===== src/rtl/lut_delay_meter_pkg.sv =====
// Shared definitions for the LUT delay meter: FSM state encodings and prescale ratio.
package lut_delay_meter_pkg;

  typedef enum logic [1:0] {
    ST_IDLE    = 2'd0,
    ST_SETTLE  = 2'd1,
    ST_MEASURE = 2'd2,
    ST_DONE    = 2'd3
  } state_t;

  localparam int unsigned PRESCALE_RATIO = 16;
  localparam int unsigned PRESCALE_W     = $clog2(PRESCALE_RATIO);

endpackage


===== src/rtl/sync_edge_det.sv =====
// Two-flop synchronizer followed by a registered rising-edge detector.
module sync_edge_det (
  input  logic i_clk,
  input  logic i_rst,
  input  logic i_d,
  output logic o_q,
  output logic o_rise
);

  logic meta;
  logic sync;

  // o_rise is the third flop: it holds (sync & ~prev) for the current sync value
  always_ff @(posedge i_clk or posedge i_rst) begin
    if (i_rst) begin
      meta   <= 1'b0;
      sync   <= 1'b0;
      o_rise <= 1'b0;
    end else begin
      meta   <= i_d;
      sync   <= meta;
      o_rise <= meta & ~sync;
    end
  end

  assign o_q = sync;

endmodule


===== src/rtl/lut_delay_meter.sv =====
// Ring-oscillator delay meter: enables the ring, counts its edges over a gate window.
// Optional feature: LUT_DELAY_METER_PRESCALE_EN inserts a /16 divider clocked by the ring.
module lut_delay_meter
  import lut_delay_meter_pkg::*;
#(
  parameter int unsigned GATE_CYCLES   = 32'd4096,
  parameter int unsigned SETTLE_CYCLES = 32'd16,
  parameter int unsigned CNT_W         = 16
) (
  input  logic             i_clk,
  input  logic             i_rst,
  input  logic             i_start,
  input  logic             i_ring,
  output logic             o_ring_en,
  output logic             o_busy,
  output logic             o_done,
  output logic [CNT_W-1:0] o_count,
  output logic             o_ovf
);

  localparam int unsigned GATE_W   = $clog2(GATE_CYCLES + 1);
  localparam int unsigned SETTLE_W = $clog2(SETTLE_CYCLES + 1);

  localparam logic [GATE_W-1:0]   GATE_LOAD   = GATE_W'(GATE_CYCLES - 1);
  localparam logic [SETTLE_W-1:0] SETTLE_LOAD = SETTLE_W'(SETTLE_CYCLES - 1);
  localparam logic [CNT_W-1:0]    CNT_MAX     = '1;

  logic ring_src;
  logic ring_rise;
  logic unused_ring_sync;

`ifdef LUT_DELAY_METER_PRESCALE_EN
  logic [PRESCALE_W-1:0] div_q;
  logic                  div_clr;

  // Divider runs in the ring domain and is held clear whenever the ring is off
  assign div_clr = i_rst | ~o_ring_en;

  always_ff @(posedge i_ring or posedge div_clr) begin
    if (div_clr) div_q <= '0;
    else         div_q <= div_q + PRESCALE_W'(1);
  end

  assign ring_src = div_q[PRESCALE_W-1];
`else
  assign ring_src = i_ring;
`endif

  sync_edge_det u_sync (
    .i_clk  (i_clk),
    .i_rst  (i_rst),
    .i_d    (ring_src),
    .o_q    (unused_ring_sync),
    .o_rise (ring_rise)
  );

  state_t              state_q, state_d;
  logic [SETTLE_W-1:0] settle_q, settle_d;
  logic [GATE_W-1:0]   gate_q, gate_d;
  logic [CNT_W-1:0]    edge_q, edge_d;
  logic                ovf_q, ovf_d;
  logic                ring_en_d;
  logic                done_d;

  // Next state, counters and next-cycle output values
  always_comb begin
    state_d   = state_q;
    settle_d  = settle_q;
    gate_d    = gate_q;
    edge_d    = edge_q;
    ovf_d     = ovf_q;
    ring_en_d = 1'b0;
    done_d    = 1'b0;

    unique case (state_q)
      ST_IDLE: begin
        if (i_start) begin
          state_d  = ST_SETTLE;
          settle_d = SETTLE_LOAD;
          edge_d   = '0;
          ovf_d    = 1'b0;
        end
      end
      ST_SETTLE: begin
        if (settle_q == '0) begin
          state_d = ST_MEASURE;
          gate_d  = GATE_LOAD;
        end else begin
          settle_d = settle_q - SETTLE_W'(1);
        end
      end
      ST_MEASURE: begin
        if (ring_rise) begin
          if (edge_q == CNT_MAX) ovf_d  = 1'b1;
          else                   edge_d = edge_q + CNT_W'(1);
        end
        if (gate_q == '0) state_d = ST_DONE;
        else              gate_d  = gate_q - GATE_W'(1);
      end
      ST_DONE: begin
        state_d = ST_IDLE;
      end
      default: begin
        state_d = ST_IDLE;
      end
    endcase

    ring_en_d = (state_d == ST_SETTLE) || (state_d == ST_MEASURE);
    done_d    = (state_d == ST_DONE);
  end

  // Outputs are registered from the next state so they line up with the state they describe
  always_ff @(posedge i_clk or posedge i_rst) begin
    if (i_rst) begin
      state_q   <= ST_IDLE;
      settle_q  <= '0;
      gate_q    <= '0;
      edge_q    <= '0;
      ovf_q     <= 1'b0;
      o_ring_en <= 1'b0;
      o_busy    <= 1'b0;
      o_done    <= 1'b0;
      o_count   <= '0;
      o_ovf     <= 1'b0;
    end else begin
      state_q   <= state_d;
      settle_q  <= settle_d;
      gate_q    <= gate_d;
      edge_q    <= edge_d;
      ovf_q     <= ovf_d;
      o_ring_en <= ring_en_d;
      o_busy    <= ring_en_d;
      o_done    <= done_d;
      if (done_d) begin
        o_count <= edge_d;
        o_ovf   <= ovf_d;
      end
    end
  end

endmodule

===== config.mk =====
export PLATFORM = asap7
export DESIGN_NAME = lut_delay_meter
export DESIGN_NICKNAME = d
export VERILOG_FILES = /design/src/rtl/lut_delay_meter_pkg.sv /design/src/rtl/sync_edge_det.sv /design/src/rtl/lut_delay_meter.sv
export SDC_FILE = /design/constraint.sdc
export NUM_CORES = 1
export LEC_CHECK = 0
export BUFFER_PORTS_ARGS = -buffer_cell BUFx2_ASAP7_75t_R
export CAP_MARGIN = 40
export CORE_MARGIN = 1.5
export CORE_UTILIZATION = 50
export CORNER = TC
export DETAILED_ROUTE_END_ITERATION = 10
export PLACE_DENSITY = 0.7
export SLEW_MARGIN = 20
export SYNTH_ARGS = -nofsm -noshare
export SYNTH_HDL_FRONTEND = slang
export SYNTH_SLANG_ARGS = --single-unit

===== constraint.sdc =====
# times in ps, capacitances in fF
create_clock -name i_clk -period 620 [get_ports i_clk]
set_clock_uncertainty 10 [all_clocks]
set_input_delay 31 -clock i_clk [delete_from_list [all_inputs] [get_ports i_clk]]
set_output_delay 31 -clock i_clk [all_outputs]
set_load 5 [all_outputs]

==> results of run 1 <==
==> state kept, by name, summed over array words and instances, names as in the netlist <==
| register | cells |
|---|---|
| edge_q | 16 |
| gate_q | 13 |
| o_busy | 1 |
| o_count | 16 |
| o_done | 1 |
| o_ovf | 1 |
| ovf_q | 1 |
| settle_q | 5 |
| state_q | 2 |
| u_sync.meta | 1 |
| u_sync.o_q | 1 |
| u_sync.o_rise | 1 |
==> through the flow <==
stage               setup slack [ps]  power, mW  instances   util
global route                     237      0.204        498  0.607
CTS                              256      0.196        492  0.598
detailed placement               258      0.110        472  0.576
finish                           255      0.197        498  0.607
floorplan                        293      0.107        398      -
global placement                 265      0.109        472  0.576
==> worst max-delay path: stages, from the launching register on <==
cell         delay, ps
DFFASRHQNx1         85
AND4x1              63
AND3x1              81
NAND2x1             52
INVx1               25
OA22x2              26
==> cells by family after synthesis <==
logic type,count (synthesis),synth area share
simple gates,119,0.229
buf+inv,66,0.0732
xor+xnor,4,0.0133
flops,59,0.462
other cells,1,0.000904
compound gates,91,0.222
==> report_power, final <==
part / leakage, nW / total [mW] / internal (mW) / switching (mW)
registers: 9.45 / 0.0874 / 0.0794 / 0.00791
logic: 32.1 / 0.0217 / 0.00916 / 0.0125
clock network: 2.12 / 0.0878 / 0.0454 / 0.0424
total: 43.7 / 0.197 / 0.134 / 0.0628
==> path summary, 6_finish.rpt <==
kind	start	endpoint	cells past startpoint
worst max register to register	gate_q[0]$_DFFE_PP0P_	o_count[3]$_DFFE_PP0P_	5
worst min-delay path	i_start	edge_q[2]$_DFF_PP0_	4
min in group asynchronous	i_rst	gate_q[3]$_DFFE_PP0P_	5
worst min register to register	u_sync.meta$_DFF_PP0_	u_sync.o_q$_DFF_PP0_	1
worst max-delay path	gate_q[0]$_DFFE_PP0P_	o_count[3]$_DFFE_PP0P_	5
max in group asynchronous	i_rst	edge_q[1]$_DFF_PP0_	6
==> per-layer routing <==
metal / vias up / share of wire
M4: 32 / 0.089
M3: 193 / 0.49
M1: 1288 / -
M7: - / 0
M5: 2 / 0.025
M6: 0 / 0
M2: 1936 / 0.40
==> area by class of cell <==
class,count,share of cell area
sequential,59,0.399
tap,70,0.0364
clock buffer,14,0.0283
inverter,47,0.0369
tie,59,0.0460
clock inverter,2,0.00286
timing repair buffer,33,0.0502
multi-input combinational,214,0.400
==> cell usage in the layout, fill, tap and decap left out, types with 2 or more instances in the layout <==
master and instances:
INVx1 46, OAI21x1 5, AOI21x1 12, BUFx10 2, AND5x1 8, NOR2x1 17
AOI22x1 4, BUFx8 3, NAND2x1 18, OR3x1 13, OR4x1 4, OA211x2 4
AO21x1 32, OA22x2 2, AO221x1 3, TIEHIx1 59, AND4x1 10, OA31x2 6
OR5x1 3, AND2x2 14, AND3x1 23, XOR2x2 3, DFFASRHQNx1 59, AO32x1 3
OR2x2 7, OA21x2 14, BUFx2 40
==> run summary, run 1 <==
All-Layer GR Usage - 0.0659
worst setup path class - reg -> reg
Worst-Margin Slew - 132 ps
LEAKAGE - 43.7 nW
Placeable Area - 92.4 um^2
M3 wire length - 428 um
fin crit period - 365 ps
clk sinks - 59
WL M4 - 78 um
die height - 12.8 um
sequential cell area - 22.4 um^2
Antenna Nets Post-Route - 0
maximum vdd drop - 1.62 mV
final hold vios - 0
vias in the first global route - 3054
CP Max Fanout - 14
largest net degree at the start of global routing - 60
Post-CTS Resized - 0
Placed Area - 53.2 um^2
final setup vio count - 0
placer congestion estimate - 0.551
DIE AREA - 165 um^2
CTS Hold Bufs - 4
GRT M4 Usage - 0.0203
cell area after synthesis - 48.4 um^2
Initial Utilization - 0.524
WP data required - 656 ps
Max Clk Rate - 2740 MHz
drt pass-1 iters - 4
Async S/R FF share, synth - 1.00
H-tree depth - 3
Core Rows - 35
Reg clk slew, reported paths - 30 ps
footprint of the multi-input gates - 22.5 um^2
crit share post-route - 0.588
PortBufs - 23
HP Class - in -> reg
list of most frequent post-synthesis cells - DFFASRHQNx1, INVx1, AO21x1
area leader, netlist - DFFASRHQNx1
flops & latches, synth - 59
Worst EP arrival - 401 ps
final count of pins violating max slew - 0
I/O pins - 24
CTS tree - done
WL M2 - 348 um
Worst setup EP type - flip-flop
post-synthesis instance total - 340
share of the synthesized area in the top cell type - 0.462
CP startpoint kind - flip-flop
Die W - 12.8 um
Synth area leaders - DFFASRHQNx1, AO21x1, INVx1
Area Overhead vs Synth - 15.8%
reg2reg setup slack - 255 ps
yosys warns - 1
register area share after synthesis - 0.462
n_diodes - 0
fin nets - 427
Hold Slack - 4.45 ps
Avg Vias per Cell - 6.93
outcome - completed
TritonCTS Buffers - 9
ys flop type - DFFASRHQNx1
headroom to the max-slew limit - 0.586
Max Cap Viol - 0
postcts setup bufs - 0
worst skew pair latency - 63 ps
RSZ-0062 raised after global routing - no
Syn Area/Cell - 0.142 um^2
Fin Setup TNS - 0 ps
design area - 56.1 um^2
most frequent cell after synthesis - DFFASRHQNx1
DRC violations left - 0
Detailed Route Iter0 Violations - 113
Synth cell types - 36
GRT busiest layer - M2
M2 Resource Use GR - 0.153
share of layout cells above drive strength 1 - 0.243
fillers - 486
Root Driver - BUFx2
detailed placer's ending HPWL - 615 um
PwrDens - 3510 nW/um^2
per-cell routed wire length - 1.76 um
total wire length - 878 um
clk buf depth - 2
M3 Use GR - 0.130
global route overflow - 0
Vias - 3451
first-pass GRT wire length - 1430 um
(Power assumes the default switching activity.)
==> inputs of run 2 (changes only) <==
--- a/config.mk
+++ b/config.mk
@@ -11,7 +11,7 @@
 export CORE_UTILIZATION = 50
 export CORNER = TC
 export DETAILED_ROUTE_END_ITERATION = 10
-export PLACE_DENSITY = 0.7
+export PLACE_DENSITY = 0.72
 export SLEW_MARGIN = 20
 export SYNTH_ARGS = -nofsm -noshare
 export SYNTH_HDL_FRONTEND = slang
==> constraint.sdc (replaced) <==
# times in ps, capacitances in fF
create_clock -name i_clk -period 315 [get_ports i_clk]
set_clock_uncertainty 10 [all_clocks]
set_input_delay 15.75 -clock i_clk [delete_from_list [all_inputs] [get_ports i_clk]]
set_output_delay 15.75 -clock i_clk [all_outputs]
set_load 5 [all_outputs]
==> run 2 against run 1 <==
Compared with the run above: non-clock buffer count is 38 higher; sequential cell count stayed put; clock power is 66% higher; sequential power is 88% higher; fmax is 18% higher; routed wire length is 6.2% higher; die area stayed put; power is 88% higher; cell area is 4.8% higher; core utilization is 2.9 points higher; clock-buffer cell count stayed put; largest cell class unchanged.
==> run summary, run 2 (same netlist as run 1, synthesis figures left out) <==
sequential cell area - 22.4 um^2
die height - 12.8 um
LEAKAGE - 50.0 nW
largest net degree at the start of global routing - 35
Antenna Nets Post-Route - 0
RSZ-0062 raised after global routing - yes
fin crit period - 309 ps
WL M2 - 355 um
CTS tree - done
Layout Cells excl Fill - 535
Post-Place Setup Slack - 12.2 ps
Initial Utilization - 0.524
n_diodes - 0
Avg Vias per Cell - 6.70
clk buf depth - 2
Worst setup EP type - flip-flop
crit share post-route - 0.980
DP Cell Count - 509
design area - 58.8 um^2
fillers - 503
outcome - completed
final setup vio count - 0
Core Rows - 35
post-layout util - 0.636
share of layout cells above drive strength 1 - 0.303
Hold Slack - 8.99 ps
worst setup margin - 6.34 ps
H-tree depth - 3
Reg clk slew, reported paths - 30 ps
Root Driver - BUFx2
DIE AREA - 165 um^2
PwrDens - 6300 nW/um^2
Worst-Margin Slew - 107 ps
Fin Setup TNS - 0 ps
I/O pins - 24
HP Class - in -> reg
Die W - 12.8 um
fin nets - 465
per-cell routed wire length - 1.74 um
total wire length - 932 um
global route overflow - 0
Worst EP arrival - 354 ps
vias in the first global route - 3275
Design Power - 0.371 mW
Placeable Area - 92.4 um^2
CP startpoint kind - flip-flop
Max Clk Rate - 3240 MHz
largest registers - edge_q x16, o_count x16, gate_q x13
CP Max Fanout - 7
Detailed Route Iter0 Violations - 161
headroom to the max-slew limit - 0.665
M3 wire length - 473 um
commonest cells after routing, fill and taps aside - DFFASRHQNx1, TIEHIx1, INVx1
WP data required - 361 ps
worst skew pair latency - 61 ps
placer congestion estimate - 0.596
maximum vdd drop - 2.42 mV
drt pass-1 iters - 4
clk sinks - 59
PortBufs - 23
Placed Area - 56.5 um^2
Area Overhead vs Synth - 21.4%
worst setup path class - reg -> reg
Vias - 3584
footprint of the multi-input gates - 22.5 um^2
All-Layer GR Usage - 0.0708
Max Cap Viol - 0
final hold vios - 0
WL M4 - 78 um
first-pass GRT wire length - 1530 um
detailed placer's ending HPWL - 683 um
final count of pins violating max slew - 0
TritonCTS Buffers - 9
DRC violations left - 0
run 2: metal layers:
layer,track usage,part of all wire
M7,0,0
M6,0,0
M5,0.0206,0.026
M4,0.0138,0.084
M3,0.147,0.51
M2,0.163,0.38
run 2: worst max-delay path, stage by stage, from the launching register on:
cell and delay (ps):
DFFASRHQNx1 86, OR5x1 52, OR2x2 29, OR4x1 48, OR4x1 44, AO221x2 35
run 2: worst paths after layout:
path	end	cells past startpoint	startpoint	slack (ps)
setup / recovery	o_count[10]$_DFFE_PP0P_	5	edge_q[1]$_DFF_PP0_	6
hold reg to reg	u_sync.o_q$_DFF_PP0_	1	u_sync.meta$_DFF_PP0_	40
min in group asynchronous	edge_q[1]$_DFF_PP0_	5	i_rst	14
setup reg to reg	o_count[10]$_DFFE_PP0P_	5	edge_q[1]$_DFF_PP0_	6
hold / removal	settle_q[4]$_DFFE_PP0P_	5	i_start	9
max in group asynchronous	edge_q[11]$_DFF_PP0_	6	i_rst	197
run 2: layout make-up:
| cell class | instances | area share |
|---|---|---|
| tap | 70 | 0.0347 |
| timing repair buffer | 71 | 0.0995 |
| clock inverter | 1 | 0.00124 |
| clock buffer | 14 | 0.0231 |
| sequential | 59 | 0.380 |
| multi-input combinational | 214 | 0.382 |
| inverter | 47 | 0.0352 |
| tie | 59 | 0.0439 |
run 2: power breakdown:
| part | internal [mW] | switching, mW |
|---|---|---|
| Sequential | 0.156 | 0.00805 |
| Combinational | 0.0252 | 0.0344 |
| Clock | 0.0702 | 0.0763 |
| Total | 0.252 | 0.119 |
run 2: timing repair:
action                                 CTS  global route
endpoints found under the hold margin   28             0
resized for setup                        0             0
hold buffers                            10             0
setup endpoints to repair                0             2
setup buffers                            0             1
==> inputs of run 3 (changes only) <==
--- a/config.mk
+++ b/config.mk
@@ -12,6 +12,7 @@
 export CORNER = TC
 export DETAILED_ROUTE_END_ITERATION = 10
 export PLACE_DENSITY = 0.72
+export SETUP_SLACK_MARGIN = 20.0
 export SLEW_MARGIN = 20
 export SYNTH_ARGS = -nofsm -noshare
 export SYNTH_HDL_FRONTEND = slang
==> run 3 against run 2 <==
Compared with the run above: final cell count rose by 2.8%; sequential power barely moved; largest power group unchanged; critical path depth up 1; core utilization is 2.0 points higher; clock-buffer cell count down 1; non-clock buffer count rose by 14; largest cell class unchanged.
==> run summary, run 3 (same netlist as run 1, synthesis figures left out) <==
CP startpoint kind - flip-flop
global route overflow - 0
WP data required - 349 ps
HP Class - in -> async
TritonCTS Buffers - 9
Worst setup EP type - flip-flop
share of layout cells above drive strength 1 - 0.338
final hold vios - 0
CP Max Fanout - 3
worst setup margin - 12.5 ps
Area Overhead vs Synth - 25.2%
clk buf depth - 2
Placeable Area - 92.4 um^2
GRT busiest layer - M2
H-tree depth - 3
WP buf/inv - 1
drt pass-1 iters - 3
clock share of power - 0.390
Detailed Route Iter0 Violations - 131
Core Rows - 35
final setup vio count - 0
fin nets - 479
clk sinks - 59
fin crit period - 303 ps
most frequent CP cell - OR5x1
first-pass GRT wire length - 1580 um
Worst-Margin Slew - 105 ps
per-cell routed wire length - 1.75 um
Reg clk slew, reported paths - 34 ps
Initial Utilization - 0.524
Max Clk Rate - 3310 MHz
DRC violations left - 0
RSZ-0062 raised after global routing - yes
vias in the first global route - 3387
Vias - 3673
CP max-delay cell - DFFASRHQNx1
headroom to the max-slew limit - 0.670
total wire length - 962 um
Antenna Nets Post-Route - 0
Combinational Power Share - 0.173
GRT M4 Usage - 0.0210
outcome - completed
detailed placer's ending HPWL - 689 um
PortBufs - 23
Switch Pwr - 0.128 mW
CTS tree - done
Placed Area - 56.9 um^2
Post-Place Setup Slack - 16.0 ps
P_int - 0.247 mW
switch share - 0.342
DIE AREA - 165 um^2
maximum vdd drop - 2.49 mV
final count of pins violating max slew - 0
worst setup path class - reg -> reg
Flop pwr share - 0.437
Worst EP arrival - 337 ps
PwrDens - 6190 nW/um^2
n_diodes - 0
crit-path max cell delay - 71 ps
placer congestion estimate - 0.554
crit share post-route - 0.960
worst skew pair latency - 63 ps
depth of the most critical reg-to-reg path - 6
Avg Vias per Cell - 6.68
commonest cells after routing, fill and taps aside - DFFASRHQNx1, TIEHIx1, BUFx3
LEAKAGE - 53.5 nW
cell family with most CP delay - simple AND/OR/NAND/NOR gates
M2 Resource Use GR - 0.169
largest registers - edge_q x16, o_count x16, gate_q x13
Root Driver - BUFx2
Cell Chain, Critical Path - OR5x1 -> OR3x1 -> BUFx3 -> OR5x1 -> OAI21x1 -> OA21x2
All-Layer GR Usage - 0.0730
die height - 12.8 um
Max Cap Viol - 0
Die W - 12.8 um
largest net degree at the start of global routing - 60
design area - 60.6 um^2
Crit path depth - 6
I/O pins - 24
post-layout util - 0.656
M3 Use GR - 0.145
==> run 3: through the flow <==
| step | power (mW) | setup TNS, ps | std cells | hold WS [ps] |
|---|---|---|---|---|
| finish | 0.375 | 0 | 550 | 0.0397 |
| global route | 0.388 | 0 | 550 | 1.14 |
| CTS | 0.374 | 0 | 541 | 4.15 |
| detailed placement | 0.229 | 0 | 514 | 11.2 |
| global placement | 0.228 | 0 | 514 | 11.4 |
| floorplan | 0.210 | -7.36 | 398 | -4.63 |
==> run 3: tightest hold or removal path, delay by kind of cell <==
kind	cells	cell delay (ps)
buffers and inverters	5	92
==> run 3: routing by layer <==
layer / up-vias / wire length (um)
M1: 1391 / -
M2: 2031 / 369
M3: 225 / 482
M4: 26 / 86
M5: 0 / 23
M6: 0 / 0
M7: - / 0
==> run 3: area by class of cell <==
cell class | count | area, um^2
multi-input combinational | 214 | 23.0
tap | 70 | 2.04
clock inverter | 3 | 0.248
sequential | 59 | 22.4
inverter | 47 | 2.07
fill | 501 | 31.8
clock buffer | 13 | 1.18
timing repair buffer | 85 | 7.10
tie | 59 | 2.58
==> run 3: final timing paths <==
path                                       start                       to  slack, ps
setup / recovery             edge_q[4]$_DFF_PP0_  o_count[15]$_DFFE_PP0P_         12
hold / removal                             i_rst    gate_q[2]$_DFFE_PP0P_       0.04
setup reg to reg             edge_q[4]$_DFF_PP0_  o_count[15]$_DFFE_PP0P_         12
hold reg to reg            u_sync.meta$_DFF_PP0_     u_sync.o_q$_DFF_PP0_         37
max in group asynchronous                  i_rst   o_count[0]$_DFFE_PP0P_        255
min in group i_clk                       i_start  settle_q[4]$_DFFE_PP0P_          6
==> run 3: power by group through the flow <==
stage | Clock (mW) | Combinational [mW] | Sequential [mW]
6_report | 0.146 | 0.0649 | 0.164
3_5_place_dp | 0 | 0.0598 | 0.169
3_3_place_gp | 0 | 0.0593 | 0.169
4_1_cts | 0.147 | 0.0629 | 0.164
5_1_grt | 0.155 | 0.0684 | 0.164
2_1_floorplan | 0 | 0.0373 | 0.173
==> run 3: repair_timing <==
| action | in CTS | in global routing |
|---|---|---|
| setup buffers | 3 | 9 |
| setup endpoints to repair | 21 | 26 |
| resized for setup | 1 | 8 |
| hold buffers | 8 | 0 |
| pin swaps | 7 | 5 |
| endpoints found under the hold margin | 63 | 0 |
